File: src/rtl/bcd_display_scan.sv
// Two-digit BCD display scanner: tracks a tens digit from ones-digit wraps,
// multiplexes both digits onto one active-low 7-segment driver.
module bcd_display_scan #(
  parameter int unsigned REFRESH_DIV = 50000
) (
  input  logic       clk,
  input  logic       rst,
  input  logic [3:0] d_in,
  input  logic       clr,
  input  logic       lz_blank,
  output logic [6:0] seg,
  output logic [1:0] an,
  output logic [3:0] tens,
  output logic       ovf,
  output logic       err
);

  localparam int unsigned CW = 16;
  localparam logic [CW-1:0] TC = CW'(REFRESH_DIV - 1);

  logic [3:0]    d_prev_q;
  logic [3:0]    tens_q, tens_d;
  logic          ovf_q, ovf_d;
  logic          err_q, err_d;
  logic [CW-1:0] cnt_q, cnt_d;
  logic          sel_q, sel_d;
  logic [6:0]    seg_q, seg_d;
  logic [1:0]    an_q, an_d;
  logic          wrap;
  logic [3:0]    digit;

  function automatic logic [6:0] enc(input logic [3:0] v);
    logic [6:0] s;
    s = 7'h3F;
    unique case (v)
      4'd0: s = 7'h40;
      4'd1: s = 7'h79;
      4'd2: s = 7'h24;
      4'd3: s = 7'h30;
      4'd4: s = 7'h19;
      4'd5: s = 7'h12;
      4'd6: s = 7'h02;
      4'd7: s = 7'h78;
      4'd8: s = 7'h00;
      4'd9: s = 7'h10;
      default: s = 7'h3F;
    endcase
    return s;
  endfunction

  // A ones wrap needs a real 9 followed by a real 0; invalid codes never match.
  assign wrap = (d_prev_q == 4'd9) && (d_in == 4'd0);

  // Tens digit, overflow pulse and sticky invalid-input flag.
  always_comb begin
    tens_d = tens_q;
    ovf_d  = 1'b0;
    err_d  = err_q | (d_in > 4'd9);
    if (clr) begin
      tens_d = 4'd0;
    end else if (wrap) begin
      if (tens_q == 4'd9) begin
        tens_d = 4'd0;
        ovf_d  = 1'b1;
      end else begin
        tens_d = tens_q + 4'd1;
      end
    end
  end

  // Refresh divider; slot select flips on each terminal count.
  always_comb begin
    cnt_d = cnt_q + CW'(1);
    sel_d = sel_q;
    if (cnt_q == TC) begin
      cnt_d = '0;
      sel_d = ~sel_q;
    end
  end

  // Segment/anode pattern for the current slot, blanking a leading zero.
  always_comb begin
    digit = sel_q ? tens_q : d_prev_q;
    an_d  = sel_q ? 2'b01 : 2'b10;
    seg_d = enc(digit);
    if (sel_q && lz_blank && (tens_q == 4'd0)) begin
      seg_d = 7'h7F;
    end
  end

  // All state, cleared asynchronously to a dark display in the ones slot.
  always_ff @(posedge clk or negedge rst) begin
    if (!rst) begin
      d_prev_q <= 4'd0;
      tens_q   <= 4'd0;
      ovf_q    <= 1'b0;
      err_q    <= 1'b0;
      cnt_q    <= '0;
      sel_q    <= 1'b0;
      seg_q    <= 7'h7F;
      an_q     <= 2'b11;
    end else begin
      d_prev_q <= d_in;
      tens_q   <= tens_d;
      ovf_q    <= ovf_d;
      err_q    <= err_d;
      cnt_q    <= cnt_d;
      sel_q    <= sel_d;
      seg_q    <= seg_d;
      an_q     <= an_d;
    end
  end

  assign seg  = seg_q;
  assign an   = an_q;
  assign tens = tens_q;
  assign ovf  = ovf_q;
  assign err  = err_q;

endmodule

File: config.mk
export PLATFORM = asap7
export DESIGN_NAME = bcd_display_scan
export DESIGN_NICKNAME = d
export VERILOG_FILES = /design/src/rtl/bcd_display_scan.sv
export SDC_FILE = /design/constraint.sdc
export NUM_CORES = 1
export LEC_CHECK = 0
export BUFFER_PORTS_ARGS = -buffer_cell BUFx2_ASAP7_75t_R
export CAP_MARGIN = 40
export CORE_MARGIN = 1.2
export CORE_UTILIZATION = 25
export CORNER = BC
export CTS_BUF_LIST = BUFx2_ASAP7_75t_R BUFx4_ASAP7_75t_R BUFx8_ASAP7_75t_R
export DETAILED_ROUTE_END_ITERATION = 12
export PLACE_DENSITY = 0.4
export SETUP_SLACK_MARGIN = 5.0
export SLEW_MARGIN = 25
export SYNTH_ARGS = -nofsm -noshare
export SYNTH_HDL_FRONTEND = slang
export SYNTH_SLANG_ARGS = --single-unit
File: constraint.sdc
# times in ps, capacitances in fF
create_clock -name clk -period 230 [get_ports clk]
set_clock_uncertainty 20 [all_clocks]
set_input_delay 11.5 -clock clk [delete_from_list [all_inputs] [get_ports clk]]
set_output_delay 11.5 -clock clk [all_outputs]
set_load 3 [all_outputs]
File: asap7_excerpts/config.mk
# From asap7/config.mk (excerpt)
# A value set with ?= is a default, which the design's own settings replace.
export DONT_USE_CELLS          = *x1p*_ASAP7* *xp*_ASAP7*
export DONT_USE_CELLS          += SDF* ICG*
export PLACE_DENSITY ?= 0.60
export MIN_ROUTING_LAYER       ?= M2
export MIN_CLK_ROUTING_LAYER   ?= M4
export MAX_ROUTING_LAYER       ?= M7
File: asap7_excerpts/tech.lef
# From asap7/lef/asap7_tech_1x_201209.lef (excerpt)
LAYER M2
  TYPE ROUTING ;
  DIRECTION HORIZONTAL ;
  WIDTH 0.018 ;
  PITCH 0.045 0.036 ;
END M2
LAYER M3
  TYPE ROUTING ;
  DIRECTION VERTICAL ;
  PITCH 0.036 ;
  WIDTH 0.018 ;
END M3
LAYER M4
  TYPE ROUTING ;
  DIRECTION HORIZONTAL ;
  PITCH 0.048 ;
  WIDTH 0.024 ;
END M4
LAYER M5
  TYPE ROUTING ;
  DIRECTION VERTICAL ;
  PITCH 0.048 ;
  WIDTH 0.024 ;
END M5
LAYER M6
  TYPE ROUTING ;
  DIRECTION HORIZONTAL ;
  PITCH 0.064 ;
  WIDTH 0.032 ;
END M6
LAYER M7
  TYPE ROUTING ;
  DIRECTION VERTICAL ;
  PITCH 0.064 ;
  WIDTH 0.032 ;
  TYPE ROUTING ;
  DIRECTION VERTICAL ;
END M7
# From asap7/lef/asap7sc7p5t_28_R_1x_220121a.lef (excerpt)
SITE asap7sc7p5t
  CLASS CORE ;
  SIZE 0.054 BY 0.270 ;
END asap7sc7p5t
File: asap7_excerpts/setRC.tcl
# From asap7/setRC.tcl (excerpt)
# kohm/um and fF/um, for estimates until the routed wires are extracted.
set_layer_rc -layer M2 -resistance 4.62311E-02 -capacitance 1.84542E-01
set_layer_rc -layer M3 -resistance 3.63251E-02 -capacitance 1.53955E-01
set_layer_rc -layer M4 -resistance 2.03083E-02 -capacitance 1.89434E-01
set_layer_rc -layer M5 -resistance 1.93005E-02 -capacitance 1.71593E-01
set_layer_rc -layer M6 -resistance 1.18619E-02 -capacitance 1.76146E-01
set_layer_rc -layer M7 -resistance 1.25311E-02 -capacitance 1.47030E-01
set_wire_rc -signal -resistance 3.23151E-02 -capacitance 1.73323E-01
set_wire_rc -clock -resistance 5.13971E-02 -capacitance 1.44549E-01
File: asap7_excerpts/cells.lib
/* Excerpt of the cell library that the flow read, with its values unchanged. It holds, for a
   selection of cell families, the type with the most total area after synthesis (run 1). Some cells
   of the worst setup path after synthesis (run 1) are included. Delay tables are given for some
   arcs of that path, cut to the rows and columns near its slews and loads. Units and nominal
   conditions, the same in each file, are given once. Other cells, attributes and tables are
   omitted. */
/* asap7/lib/NLDM/asap7sc7p5t_AO_RVT_FF_nldm_211120.lib.gz */
library (asap7sc7p5t_AO_RVT_FF_nldm_211120) {
  delay_model : table_lookup;
  capacitive_load_unit (1,ff);
  leakage_power_unit : "1pW";
  time_unit : "1ps";
  voltage_unit : "1V";
  nom_temperature : 0;
  nom_voltage : 0.77;
  operating_conditions (PVT_0P77V_0C) {
    process : 1;
    temperature : 0;
    voltage : 0.77;
  }
  cell (AO21x1_ASAP7_75t_R) {
    area : 0.08748;
    leakage_power () {
      value : 82.0151;
    }
    pin (Y) {
      direction : output;
      function : "(A1 * A2) + (B)";
    }
    pin (A1) {
      direction : input;
      capacitance : 0.620008;
    }
    pin (A2) {
      direction : input;
      capacitance : 0.634173;
    }
    pin (B) {
      direction : input;
      capacitance : 0.634463;
    }
  }
}
/* asap7/lib/NLDM/asap7sc7p5t_INVBUF_RVT_FF_nldm_220122.lib.gz */
library (asap7sc7p5t_INVBUF_RVT_FF_nldm_211120) {
  lu_table_template (delay_template_7x7_x1) {
    variable_1 : input_net_transition;
    variable_2 : total_output_net_capacitance;
  }
  cell (BUFx6f_ASAP7_75t_R) {
    area : 0.1458;
    pin (Y) {
      direction : output;
      function : "A";
      timing () {
        related_pin : "A";
        timing_sense : positive_unate;
        timing_type : combinational;
        cell_fall (delay_template_7x7_x1) {
          index_1 ("10, 20");
          index_2 ("5.76, 11.52, 23.04");
          values ( \
            "14.9841, 17.745, 22.5971", \
            "18.0847, 20.795, 25.6444" \
          );
        }
      }
    }
    pin (A) {
      direction : input;
      capacitance : 1.33316;
    }
  }
  cell (INVx1_ASAP7_75t_R) {
    area : 0.04374;
    leakage_power () {
      value : 32.6162;
    }
    pin (Y) {
      direction : output;
      function : "!A";
    }
    pin (A) {
      direction : input;
      capacitance : 0.683716;
    }
  }
}
/* asap7/lib/NLDM/asap7sc7p5t_SIMPLE_RVT_FF_nldm_211120.lib.gz */
library (asap7sc7p5t_SIMPLE_RVT_FF_nldm_250407) {
  lu_table_template (delay_template_7x7) {
    variable_1 : input_net_transition;
    variable_2 : total_output_net_capacitance;
  }
  cell (AND2x2_ASAP7_75t_R) {
    area : 0.08748;
    cell_leakage_power : 91.3895;
    leakage_power () {
      value : 91.3895;
    }
    pin (Y) {
      direction : output;
      function : "(A * B)";
    }
    pin (A) {
      direction : input;
      capacitance : 0.565527;
    }
    pin (B) {
      direction : input;
      capacitance : 0.577011;
    }
  }
  cell (OR4x2_ASAP7_75t_R) {
    area : 0.11664;
    pin (Y) {
      direction : output;
      function : "(A) + (B) + (C) + (D)";
      timing () {
        related_pin : "D";
        timing_sense : positive_unate;
        timing_type : combinational;
        cell_fall (delay_template_7x7) {
          index_1 ("20, 40");
          index_2 ("2.88, 5.76");
          values ( \
            "37.1541, 42.398", \
            "39.7872, 45.0362" \
          );
        }
      }
    }
    pin (A) {
      direction : input;
      capacitance : 0.656953;
    }
    pin (B) {
      direction : input;
      capacitance : 0.61397;
    }
    pin (C) {
      direction : input;
      capacitance : 0.611683;
    }
    pin (D) {
      direction : input;
      capacitance : 0.629715;
    }
  }
  cell (OR5x1_ASAP7_75t_R) {
    area : 0.11664;
    pin (Y) {
      direction : output;
      function : "(A) + (B) + (C) + (D) + (E)";
      timing () {
        related_pin : "E";
        timing_sense : positive_unate;
        timing_type : combinational;
        cell_fall (delay_template_7x7) {
          index_1 ("10, 20, 40");
          index_2 ("0.72, 1.44");
          values ( \
            "32.3439, 35.5111", \
            "33.7983, 36.968", \
            "36.176, 39.3605" \
          );
        }
      }
    }
    pin (A) {
      direction : input;
      capacitance : 0.56734;
    }
    pin (B) {
      direction : input;
      capacitance : 0.522478;
    }
    pin (C) {
      direction : input;
      capacitance : 0.520474;
    }
    pin (D) {
      direction : input;
      capacitance : 0.52088;
    }
    pin (E) {
      direction : input;
      capacitance : 0.561649;
    }
  }
  cell (XOR2x2_ASAP7_75t_R) {
    area : 0.16038;
    cell_leakage_power : 157.72;
    leakage_power () {
      value : 157.72;
    }
    pin (Y) {
      direction : output;
      function : "(A * !B) + (!A * B)";
      timing () {
        related_pin : "B";
        timing_sense : non_unate;
        timing_type : combinational;
        cell_rise (delay_template_7x7) {
          index_1 ("10, 20");
          index_2 ("1.44, 2.88, 5.76");
          values ( \
            "25.3921, 28.0178, 32.4869", \
            "28.3523, 30.9757, 35.4471" \
          );
        }
      }
    }
    pin (A) {
      direction : input;
      capacitance : 0.995826;
    }
    pin (B) {
      direction : input;
      capacitance : 1.08174;
    }
  }
}
/* asap7/lib/NLDM/asap7sc7p5t_SEQ_RVT_FF_nldm_220123.lib */
library (asap7sc7p5t_SEQ_RVT_FF_nldm_220123) {
  lu_table_template (delay_template_7x7) {
    variable_1 : input_net_transition;
    variable_2 : total_output_net_capacitance;
  }
  cell (DFFASRHQNx1_ASAP7_75t_R) {
    area : 0.37908;
    leakage_power () {
      value : 190.671;
    }
    pin (QN) {
      direction : output;
      function : "IQN";
      timing () {
        related_pin : "CLK";
        timing_sense : non_unate;
        timing_type : rising_edge;
        cell_fall (delay_template_7x7) {
          index_1 ("5, 10");
          index_2 ("2.88, 5.76, 11.52");
          values ( \
            "46.7566, 56.3899, 71.9257", \
            "48.2945, 57.9249, 73.4601" \
          );
        }
      }
    }
    pin (CLK) {
      direction : input;
      capacitance : 0.503152;
    }
    pin (D) {
      direction : input;
      capacitance : 0.623429;
    }
    pin (RESETN) {
      direction : input;
      capacitance : 0.802909;
    }
    pin (SETN) {
      direction : input;
      capacitance : 1.16446;
    }
    ff (IQN,IQNN) {
      clear : "!SETN";
      clocked_on : "CLK";
      next_state : "!D";
      preset : "!RESETN";
    }
  }
}
# The excerpt's cells in the synthesized netlist (run 1)

Instances and area:

| cell             | number | area of all instances (µm²) |
|---|---|---|
| DFFASRHQNx1      | 36     | 13.647 |
| AO21x1           | 19     | 1.662 |
| XOR2x2           | 7      | 1.123 |
| AND2x2           | 12     | 1.050 |
| INVx1            | 24     | 1.050 |
| OR5x1            | 3      | 0.350 |
| BUFx6f           | 1      | 0.146 |
| OR4x2            | 1      | 0.117 |
| other types (19) | 56     | 5.963 |
| all cells        | 159    | 25.107 |

# Cell delays on the worst setup path before layout (run 1)

No wires, ideal clock.

Path type: register to register
Launch clock arrival: 0.0 ps

Arcs:

| cell        | arc       | edge in and out | slew at the input (ps) | fanout | output load (fF) | arc delay (ps) | output arrival (ps) |
|---|---|---|---|---|---|---|---|
| DFFASRHQNx1 | CLK -> QN | rise -> fall    | 0.0                    | 5      | 4.05             | 49.1           | 49.1 |
| OR4x2       | D -> Y    | fall -> fall    | 32.4                   | 5      | 4.04             | 40.9           | 90.0 |
| OR5x1       | E -> Y    | fall -> fall    | 19.1                   | 1      | 1.33             | 36.3           | 126.4 |
| BUFx6f      | A -> Y    | fall -> fall    | 15.0                   | 7      | 6.35             | 16.8           | 143.2 |
| OR3x4       | C -> Y    | fall -> fall    | 9.0                    | 2      | 1.68             | 33.5           | 176.7 |
| XOR2x2      | B -> Y    | fall -> rise    | 12.5                   | 1      | 0.62             | 24.6           | 201.3 |

Arrival time: 201.3 ps
Required time: 195.3 ps
Slack: -6.0 ps

==> impl_results.md, run 1 <==
* Outcome: complete, no violations
* # IOs at 23
* Cells after synthesis at 159
* Die Height at 12.4 um
* Worst EP required at 235 ps
* Final nets at 270
* Gr usage total at 0.0388
* Synth cell types at 27
* ANT cells at 0
* Clock Tree Buf Depth at 2
* Min-delay worst type: in2reg
* Initial core utilization at 0.260
* DR vias at 1653
* Antenna viol nets, final at 0
* Routability Congestion at 0.517
* Worst setup margin at 14.3 ps
* Reg area at 13.6 um2
* Crit path from: cnt_q[3]
* Remaining global-route overflow at 0
* M4 wire length at 28 um
* First-pass GRT wire length at 763 um
* Detailed Place HPWL at 328 um
* Worst-Skew Late Latency at 38 ps
* Fillers at 526
* Setup crit start kind: flip-flop
* RR Startpoint: cnt_q[3]
* Share of cells above drive strength 1 at 0.411
* DR WL/cell at 1.35 um
* Static Leak at 16.7 nW
* M3 WL at 204 um
* Core ar. at 96.6 um2
* CTS tree: done
* Slew @ Worst Pin at 72.9 ps
* Largest net degree at the start of global routing at 19
* CTS-repair resized insts at 0
* CTS root buf: BUFx2
* Non-Filler Instances at 335
* Vias in the first global route at 1658
* Die area at 154 um2
* Num CTS Buffers at 5
* Endpoints failing setup at 0
* Crit path DAT at 221 ps
* P_sw at 0.107 mW
* Comb pwr share at 0.151
* Row count at 36
* RSZ-0062 raised after global routing: no
* Register-to-Register Path Depth at 4
* Flop pwr share at 0.463
* Placed Instances at 296
* Maximum VDD drop at 2.85 mV
* Power Density at 10400 nW/um2
* Avg Inst Size Synth at 0.158 um2
* Relative slew margins at 0.772
* Min cycle time layout at 216 ps
* Final wirelength at 451 um
* Final Max Slew Viols at 0
* H-tree Lvls at 2
* Hold Vio Cnt, Final at 0
* FMAX at 4.64 GHz
* Yosys reg bits at 36
* Switching Share at 0.302
* RR Endpoint: cnt_q[10]
* Cells on Worst Hold Path at 6
* DR vias/cell at 4.93
* CTS clk-pin slew, worst paths at 24 ps
* Worst R2R Setup Slack at 14 ps
* CP Capture Point: cnt_q[10]
* DP Worst Slack at 17.8 ps
* Clock Power Share at 0.385
* Area growth, synth to finish at 35.2%
* Number of DRC markers in iteration 0 at 27
* Synth Cell Area at 25.1 um2
* DRT M2 WL at 200 um
* CP Capture Type: flip-flop
* Port Buffers at 22
* Die width at 12.4 um
* DR pass1 iterations at 3
* CP Class: reg2reg
* Highest metal used: M5
* Sink Count at 36
* Int Pwr at 0.246 mW
* Hold Crit Start: clr
* Setup_tns at 0 ps
* CP Max Fanout at 5
* Sequential area share after synthesis at 0.544
* Multi-input logic area at 10.1 um2
* Drt drc at 0
* Tot Pwr at 0.352 mW
* Period utilization at 0.938
* Yosys warnings at 1
* Number of max-cap violations at 0
==> area by class of cell <==
cell class	instances	share of cell area
sequential	36	0.402
multi-input combinational	95	0.297
inverter	24	0.0309
timing repair buffer	64	0.142
tap	72	0.0618
tie	36	0.0464
clock buffer	8	0.0202
==> worst min-delay path by stage <==
stage and end:
2_1_floorplan an[0], 3_3_place_gp d_prev_q[0], 3_5_place_dp d_prev_q[0], 4_1_cts tens[3]
5_1_grt tens[3], 6_report tens[3]
==> Yosys cell counts (all sizes together) <==
cell type | n | share of area
OAI21 | 4 | 0.019
OA21 | 2 | 0.0081
OR3 | 5 | 0.023
AO21 | 19 | 0.066
TIEHI | 1 | 0.0017
XNOR2 | 5 | 0.033
INV | 24 | 0.042
AND2 | 12 | 0.042
AND3 | 6 | 0.021
AND5 | 3 | 0.014
AO221 | 2 | 0.012
NAND2 | 5 | 0.017
AOI21 | 4 | 0.019
OR5 | 3 | 0.014
NOR2 | 6 | 0.023
AND4 | 2 | 0.0081
XOR2 | 7 | 0.045
OR2 | 5 | 0.017
BUF | 3 | 0.012
OR4 | 5 | 0.021
DFFASRHQN | 36 | 0.54
==> per-stage QoR <==
step / utilization / area (um2) / hold WS, ps
finish: 0.352 / 34.0 / 2.47
global route: 0.352 / 34.0 / 1.43
CTS: 0.352 / 34.0 / 0.798
detailed placement: 0.321 / 31.0 / -6.46
global placement: 0.321 / 31.0 / -6.27
floorplan: - / 26.6 / -34.3
==> cells by family (layout without fill, tap and decap cells) <==
family                 count (synthesis)  in the layout  share of synthesized area
AO/OA/AOI/OAI                         31             31                      0.123
XOR/XNOR                              12             12                     0.0772
other                                  1             36                    0.00174
flip-flops                            36             36                      0.544
AND/OR/NAND/NOR                       52             52                      0.201
buffers and inverters                 27             96                     0.0534
==> per-layer routing <==
layer  vias up  global-route usage
M6           0                   0
M1         695                   -
M4          12              0.0149
M5           0              0.0168
M7           -                   0
M3          38              0.0724
M2         908              0.0872
==> critical path, cell delays in order (launching register included) <==
cell and delay [ps]:
DFFASRHQNx1 47, OR4x2 34, OR5x1 39, OR3x4 39
XOR2x2 25
==> registers in the layout (all words and copies together) (netlist names) <==
register  cells
seg           7
sel_q         1
d_prev_q      4
ovf           1
cnt_q        16
an            2
err           1
tens          4
==> placed cells by master (no fill, tap or decap), drive strengths merged, types with 4 or more instances in the layout <==
| master | netlist | layout |
|---|---|---|
| BUF | 3 | 72 |
| DFFASRHQN | 36 | 36 |
| TIEHI | 1 | 36 |
| INV | 24 | 24 |
| AO21 | 19 | 19 |
| AND2 | 12 | 12 |
| XOR2 | 7 | 7 |
| AND3 | 6 | 6 |
| NOR2 | 6 | 6 |
| NAND2 | 5 | 5 |
| OR2 | 5 | 5 |
| XNOR2 | 5 | 5 |
| OR4 | 5 | 5 |
| OR3 | 5 | 5 |
| OAI21 | 4 | 4 |
| AOI21 | 4 | 4 |
==> what timing repair did <==
item | CTS | global route
hold endpoints to repair | 44 | 0
hold buffers | 31 | 0
setup endpoints to repair | 0 | 0
setup buffers | 0 | 0
==> power by group through the flow <==
stage,Sequential [mW],Combinational [mW],Clock [mW]
final,0.163,0.0533,0.136
after global routing,0.164,0.0572,0.148
after global placement,0.168,0.0428,0
after floorplan,0.168,0.0276,0
after CTS,0.163,0.0538,0.142
after detailed placement,0.169,0.0428,0
Note: power is estimated with default switching activity, not from simulation.
==> run 2, diff against run 1 <==
- ABC_AREA: default -> 1
- CAP_MARGIN: 40 -> 10
==> impl_results.md, run 2 <==
* Gr usage total at 0.0391 (was 0.0388)
* Final wirelength at 530 um (was 451 um)
* Maximum VDD drop at 4.40 mV (was 2.85 mV)
* Placed cell areas at 35.9 um2 (was 31.0 um2)
* First-pass GRT wire length at 898 um (was 763 um)
* Endpoints failing setup at 0 (unchanged)
* Post-synth top flop: DFFASRHQNx1 (unchanged)
* Largest cells by area after synthesis: DFFASRHQNx1 44%, NOR2x1 13%, NAND2x1 11% (was DFFASRHQNx1 54%, AO21x1 6.6%, XOR2x2 4.5%)
* Asr flop ratio synth at 1.00 (unchanged)
* Die Height at 13.5 um (was 12.4 um)
* CP Capture Type: flip-flop (unchanged)
* Most frequent cell after synthesis: NOR2x1 (was DFFASRHQNx1)
* Highest metal used: M5 (unchanged)
* Number of DRC markers in iteration 0 at 36 (was 27)
* Worst EP required at 239 ps (was 235 ps)
* Top cell type by total area after synthesis: DFFASRHQNx1 (unchanged)
* Cells after synthesis at 222 (was 159)
* Yosys reg bits at 36 (unchanged)
* Power Density at 10700 nW/um2 (was 10400 nW/um2)
* Share of cells above drive strength 1 at 0.293 (was 0.411)
* DR pass1 iterations at 2 (was 3)
* Number of flip-flops in the largest register at 16 (unchanged)
* CTS root buf: BUFx4 (was BUFx2)
* Slew @ Worst Pin at 96.3 ps (was 72.9 ps)
* Hold Vio Cnt, Final at 0 (unchanged)
* Relative slew margins at 0.699 (was 0.772)
* Post-route cell area at 39.1 um2 (was 34.0 um2)
* DR vias/cell at 4.89 (was 4.93)
* Non-Filler Instances at 397 (was 335)
* Final nets at 324 (was 270)
* Commonest non-fill, non-tap cell in the layout: BUFx2 (unchanged)
* # IOs at 23 (unchanged)
* FMAX at 5.11 GHz (was 4.64 GHz)
* Setup crit start kind: flip-flop (unchanged)
* Setup_tns at 0 ps (unchanged)
* Synth Cell Area at 30.7 um2 (was 25.1 um2)
* Row count at 40 (was 36)
* Hold buffer count at cts at 32 (was 31)
* Crit path DAT at 204 ps (was 221 ps)
* Num CTS Buffers at 5 (unchanged)
* Final hold slack at 6.13 ps (was 2.47 ps)
* Antenna viol nets, final at 0 (unchanged)
* Sink Count at 36 (unchanged)
* Area growth, synth to finish at 27.1% (was 35.2%)
* Top reg by flops: cnt_q (unchanged)
* Die area at 182 um2 (was 154 um2)
* Placed Instances at 357 (was 296)
* Final Max Slew Viols at 0 (unchanged)
* H-tree Lvls at 2 (unchanged)
* CTS clk-pin slew, worst paths at 18 ps (was 24 ps)
* DRT M2 WL at 245 um (was 200 um)
* Share of the synthesized area in the top cell type at 0.444 (was 0.544)
* Core ar. at 119 um2 (was 96.6 um2)
* CP Max Fanout at 9 (was 5)
* Sequential area share after synthesis at 0.444 (was 0.544)
* Period utilization at 0.851 (was 0.938)
* Vias in the first global route at 1854 (was 1658)
* M4 wire length at 27 um (was 28 um)
* Min-delay worst type: in2reg (unchanged)
* Postcts setup bufs at 0 (unchanged)
* M3 WL at 238 um (was 204 um)
* Commonest non-fill, non-tap cells in the layout: 54 x BUFx2, 47 x NOR2x1, 39 x NAND2x1, 36 x DFFASRHQNx1, 36 x TIEHIx1 (was 60 x BUFx2, 36 x DFFASRHQNx1, 36 x TIEHIx1, 24 x INVx1, 19 x AO21x1)
* Top cells by count, synth: 47 x NOR2x1, 39 x NAND2x1, 36 x DFFASRHQNx1, 32 x INVx1, 17 x OAI21x1 (was 36 x DFFASRHQNx1, 24 x INVx1, 19 x AO21x1, 12 x AND2x2, 7 x XOR2x2)
* DR WL/cell at 1.34 um (was 1.35 um)
* Largest net degree at the start of global routing at 28 (was 19)
* Detailed Place HPWL at 402 um (was 328 um)
* Yosys warnings at 1 (unchanged)
* CTS-repair resized insts at 0 (unchanged)
* Outcome: complete, no violations (unchanged)
* Synth cell types at 23 (was 27)
* Initial core utilization at 0.258 (was 0.260)
* DR vias at 1942 (was 1653)
* Static Leak at 18.2 nW (was 16.7 nW)
* Clock Tree Buf Depth at 2 (unchanged)
* RSZ-0062 raised after global routing: no (unchanged)
* Die width at 13.5 um (was 12.4 um)
* Remaining global-route overflow at 0 (unchanged)
* Min cycle time layout at 196 ps (was 216 ps)
* Number of max-cap violations at 0 (unchanged)
* Util after Layout at 0.329 (was 0.352)
* Avg Inst Size Synth at 0.139 um2 (was 0.158 um2)
* ANT cells at 0 (unchanged)
* Worst-Skew Late Latency at 43 ps (was 38 ps)
* Port Buffers at 22 (unchanged)
* Routability Congestion at 0.513 (was 0.517)
* Drt drc at 0 (unchanged)
* CP Class: reg2reg (unchanged)
* CTS tree: done (unchanged)
==> run 2: layer usage <==
| layer | vias up | track usage |
|---|---|---|
| M7 | - | 0 |
| M6 | 0 | 0 |
| M5 | 0 | 0.0158 |
| M4 | 16 | 0.0147 |
| M3 | 42 | 0.0695 |
| M2 | 1073 | 0.0930 |
| M1 | 811 | - |
==> run 2: area by class of cell <==
type / count / area (um2)
Timing Repair Buffer: 55 / 4.02
Sequential cell: 36 / 13.6
Clock inverter: 2 / 0.175
Tap cell: 80 / 2.33
Tie cell: 36 / 1.57
Inverter: 36 / 1.72
Multi-Input combinational cell: 146 / 14.9
Clock buffer: 6 / 0.685
Fill cell: 613 / 79.9
==> run 2: critical path, cell delays in order, from the launching register on <==
cell and delay [ps]:
DFFASRHQNx1 52, BUFx3 28, NAND2x2 14, OAI21x1 14, NAND2x1 12, AOI21x1 28, NAND2x2 13
==> run 2: report_power, final <==
part           switching (mW)  internal [mW]  total, mW
Sequential            0.00654          0.168      0.174
Clock                  0.0891         0.0770      0.166
Combinational          0.0462         0.0302     0.0765
Total                   0.142          0.275      0.417
==> run 2: kinds of logic (layout without fill, tap and decap cells) <==
logic type	count (synthesis)	count (layout)	synth area share
buffers and inverters	39	99	0.0692
other	1	36	0.00142
flip-flops	36	36	0.444
AND/OR/NAND/NOR	107	107	0.324
XOR/XNOR	11	11	0.0578
AO/OA/AOI/OAI	28	28	0.104
==> run 2: final timing paths <==
kind / from / endpoint / slack (ps) / cells after the start
max in group asynchronous: rst / tens[0] / 146 / 6
setup / recovery: sel_q / seg[4] / 34 / 6
hold reg to reg: sel_q / an[1] / 17 / 0
min in group asynchronous: rst / seg[1] / 11 / 6
setup reg to reg: sel_q / seg[4] / 34 / 6
hold / removal: lz_blank / seg[4] / 6 / 6
==> run 2: through the flow <==
step           power [mW]  setup slack, ps
2_1_floorplan       0.225             49.1
3_3_place_gp        0.245             39.0
3_5_place_dp        0.245             37.0
4_1_cts             0.424             32.9
5_1_grt             0.437             25.8
6_report            0.417             34.3
==> run 3, diff against run 2 <==
- CTS_BUF_LIST: BUFx2_ASAP7_75t_R BUFx4_ASAP7_75t_R BUFx8_ASAP7_75t_R -> BUFx8_ASAP7_75t_R
==> impl_results.md, run 3 (synthesis results as in run 2) <==
* Outcome: complete, no violations (unchanged)
* Relative slew margins at 0.695 (was 0.699)
* Top reg by flops: cnt_q (unchanged)
* Endpoints failing setup at 0 (unchanged)
* Static Leak at 18.2 nW (about the same)
* Worst-Skew Late Latency at 37 ps (was 43 ps)
* Die Height at 13.5 um (unchanged)
* Min-delay worst type: in2reg (unchanged)
* DR vias/cell at 4.93 (was 4.89)
* Setup crit start kind: flip-flop (unchanged)
* Routability Congestion at 0.513 (unchanged)
* DR pass1 iterations at 2 (unchanged)
* Crit path DAT at 197 ps (was 204 ps)
* Tot Pwr at 0.465 mW (was 0.417 mW)
* Initial core utilization at 0.258 (unchanged)
* DR WL/cell at 1.35 um (was 1.34 um)
* Vias in the first global route at 1838 (was 1854)
* Antenna viol nets, final at 0 (unchanged)
* Die width at 13.5 um (unchanged)
* ANT cells at 0 (unchanged)
* Setup_tns at 0 ps (unchanged)
* Register-to-Register Path Depth at 6 (unchanged)
* H-tree Lvls at 2 (unchanged)
* Commonest non-fill, non-tap cell in the layout: NOR2x1 (was BUFx2)
* DR vias at 1917 (was 1942)
* CP Max Fanout at 9 (unchanged)
* Placed cell areas at 35.9 um2 (unchanged)
* Worst EP required at 233 ps (was 239 ps)
* Commonest non-fill, non-tap cells in the layout: 47 x NOR2x1, 46 x BUFx2, 39 x NAND2x1, 36 x DFFASRHQNx1, 36 x TIEHIx1 (was 54 x BUFx2, 47 x NOR2x1, 39 x NAND2x1, 36 x DFFASRHQNx1, 36 x TIEHIx1)
* Port Buffers at 22 (unchanged)
* RR Endpoint: seg[4] (unchanged)
* Final hold slack at 1.00 ps (was 6.13 ps)
* Die area at 182 um2 (unchanged)
* Final Max Slew Viols at 0 (unchanged)
* Min cycle time layout at 194 ps (was 196 ps)
* CP Capture Type: flip-flop (unchanged)
* Final nets at 316 (was 324)
* Hold Vio Cnt, Final at 0 (unchanged)
* CTS tree: done (unchanged)
* Hold Crit Start: lz_blank (unchanged)
* CTS clk-pin slew, worst paths at 12 ps (was 18 ps)
* Num CTS Buffers at 5 (unchanged)
* Util after Layout at 0.327 (was 0.329)
* Crit path from: sel_q (unchanged)
* Placed Instances at 357 (unchanged)
* Worst setup margin at 35.6 ps (was 34.3 ps)
* Maximum VDD drop at 5.04 mV (was 4.40 mV)
* First-pass GRT wire length at 890 um (was 898 um)
* DP Worst Slack at 37.0 ps (unchanged)
* Cells on Worst Hold Path at 5 (was 6)
* Final wirelength at 526 um (was 530 um)
* Area growth, synth to finish at 26.4% (was 27.1%)
* Largest net degree at the start of global routing at 28 (unchanged)
* Number of DRC markers in iteration 0 at 31 (was 36)
* Row count at 40 (unchanged)
* Drt drc at 0 (unchanged)
* Worst R2R Setup Slack at 36 ps (was 34 ps)
* Power Density at 12000 nW/um2 (was 10700 nW/um2)
* Remaining global-route overflow at 0 (unchanged)
* Sink Count at 36 (unchanged)
* RR Startpoint: sel_q (unchanged)
* FMAX at 5.14 GHz (was 5.11 GHz)
* CP Class: reg2reg (unchanged)
* Clock Tree Buf Depth at 2 (unchanged)
* Period utilization at 0.845 (was 0.851)
* CTS root buf: BUFx8 (was BUFx4)
* Number of max-cap violations at 0 (unchanged)
* Postcts setup bufs at 0 (unchanged)
* Number of flip-flops in the largest register at 16 (unchanged)
* Core ar. at 119 um2 (unchanged)
* Fillers at 613 (unchanged)
* # IOs at 23 (unchanged)
* Non-Filler Instances at 389 (was 397)
* Share of cells above drive strength 1 at 0.275 (was 0.293)
* Slew @ Worst Pin at 97.7 ps (was 96.3 ps)
* Detailed Place HPWL at 402 um (unchanged)
* Gr usage total at 0.0387 (was 0.0391)
* Hold Path End: seg[4] (unchanged)
* Post-route cell area at 38.9 um2 (was 39.1 um2)
* RSZ-0062 raised after global routing: no (unchanged)
-- run 3: cell types whose count changed in the layout (fill, tap and decap cells not counted) --
cell	change
BUFx8	+5
BUFx2	-8
BUFx4	-5
-- run 3: power by group --
part	leakage (nW)	internal [mW]	switching (mW)
logic	13.2	0.0282	0.0456
clock network	1.04	0.123	0.0932
registers	3.99	0.169	0.00655
-- run 3: cell type report --
class	instances	area, um2	area share
inverters	36	1.72	0.0443
clock inverters	2	0.175	0.00450
repair buffers	47	3.44	0.0885
multi-input cells	146	14.9	0.384
flip-flops and latches	36	13.6	0.351
clock buffers	6	1.05	0.0270
tie cells	36	1.57	0.0405
well taps	80	2.33	0.0600
-- run 3: how the worst max path moves through the flow --
| stage | endpoint | cells after the start |
|---|---|---|
| floorplan | seg[4] | 6 |
| global placement | seg[4] | 6 |
| detailed placement | seg[4] | 6 |
| CTS | seg[4] | 6 |
| global route | seg[4] | 6 |
| finish | seg[4] | 6 |
-- run 3: metal layers --
metal | track usage | vias to the layer above | part of all wire | wire, um
M6 | 0 | 0 | 0 | 0
M3 | 0.0685 | 35 | 0.45 | 236
M4 | 0.0147 | 17 | 0.049 | 26
M5 | 0.0153 | 0 | 0.034 | 18
M7 | 0 | - | 0 | 0
M2 | 0.0928 | 1070 | 0.47 | 245
M1 | - | 795 | - | -
-- run 3: repair_timing --
action / CTS / global route
hold endpoints to repair: 41 / 0
hold buffers: 24 / 0
gates resized for setup: 0 / 0
endpoints found under the setup margin: 0 / 0
-- run 3: critical path: stages, from the launching register on --
cell         delay [ps]
DFFASRHQNx1          50
BUFx3                28
NAND2x2              14
OAI21x1              14
NAND2x1              12
AOI21x1              28
NAND2x2              13
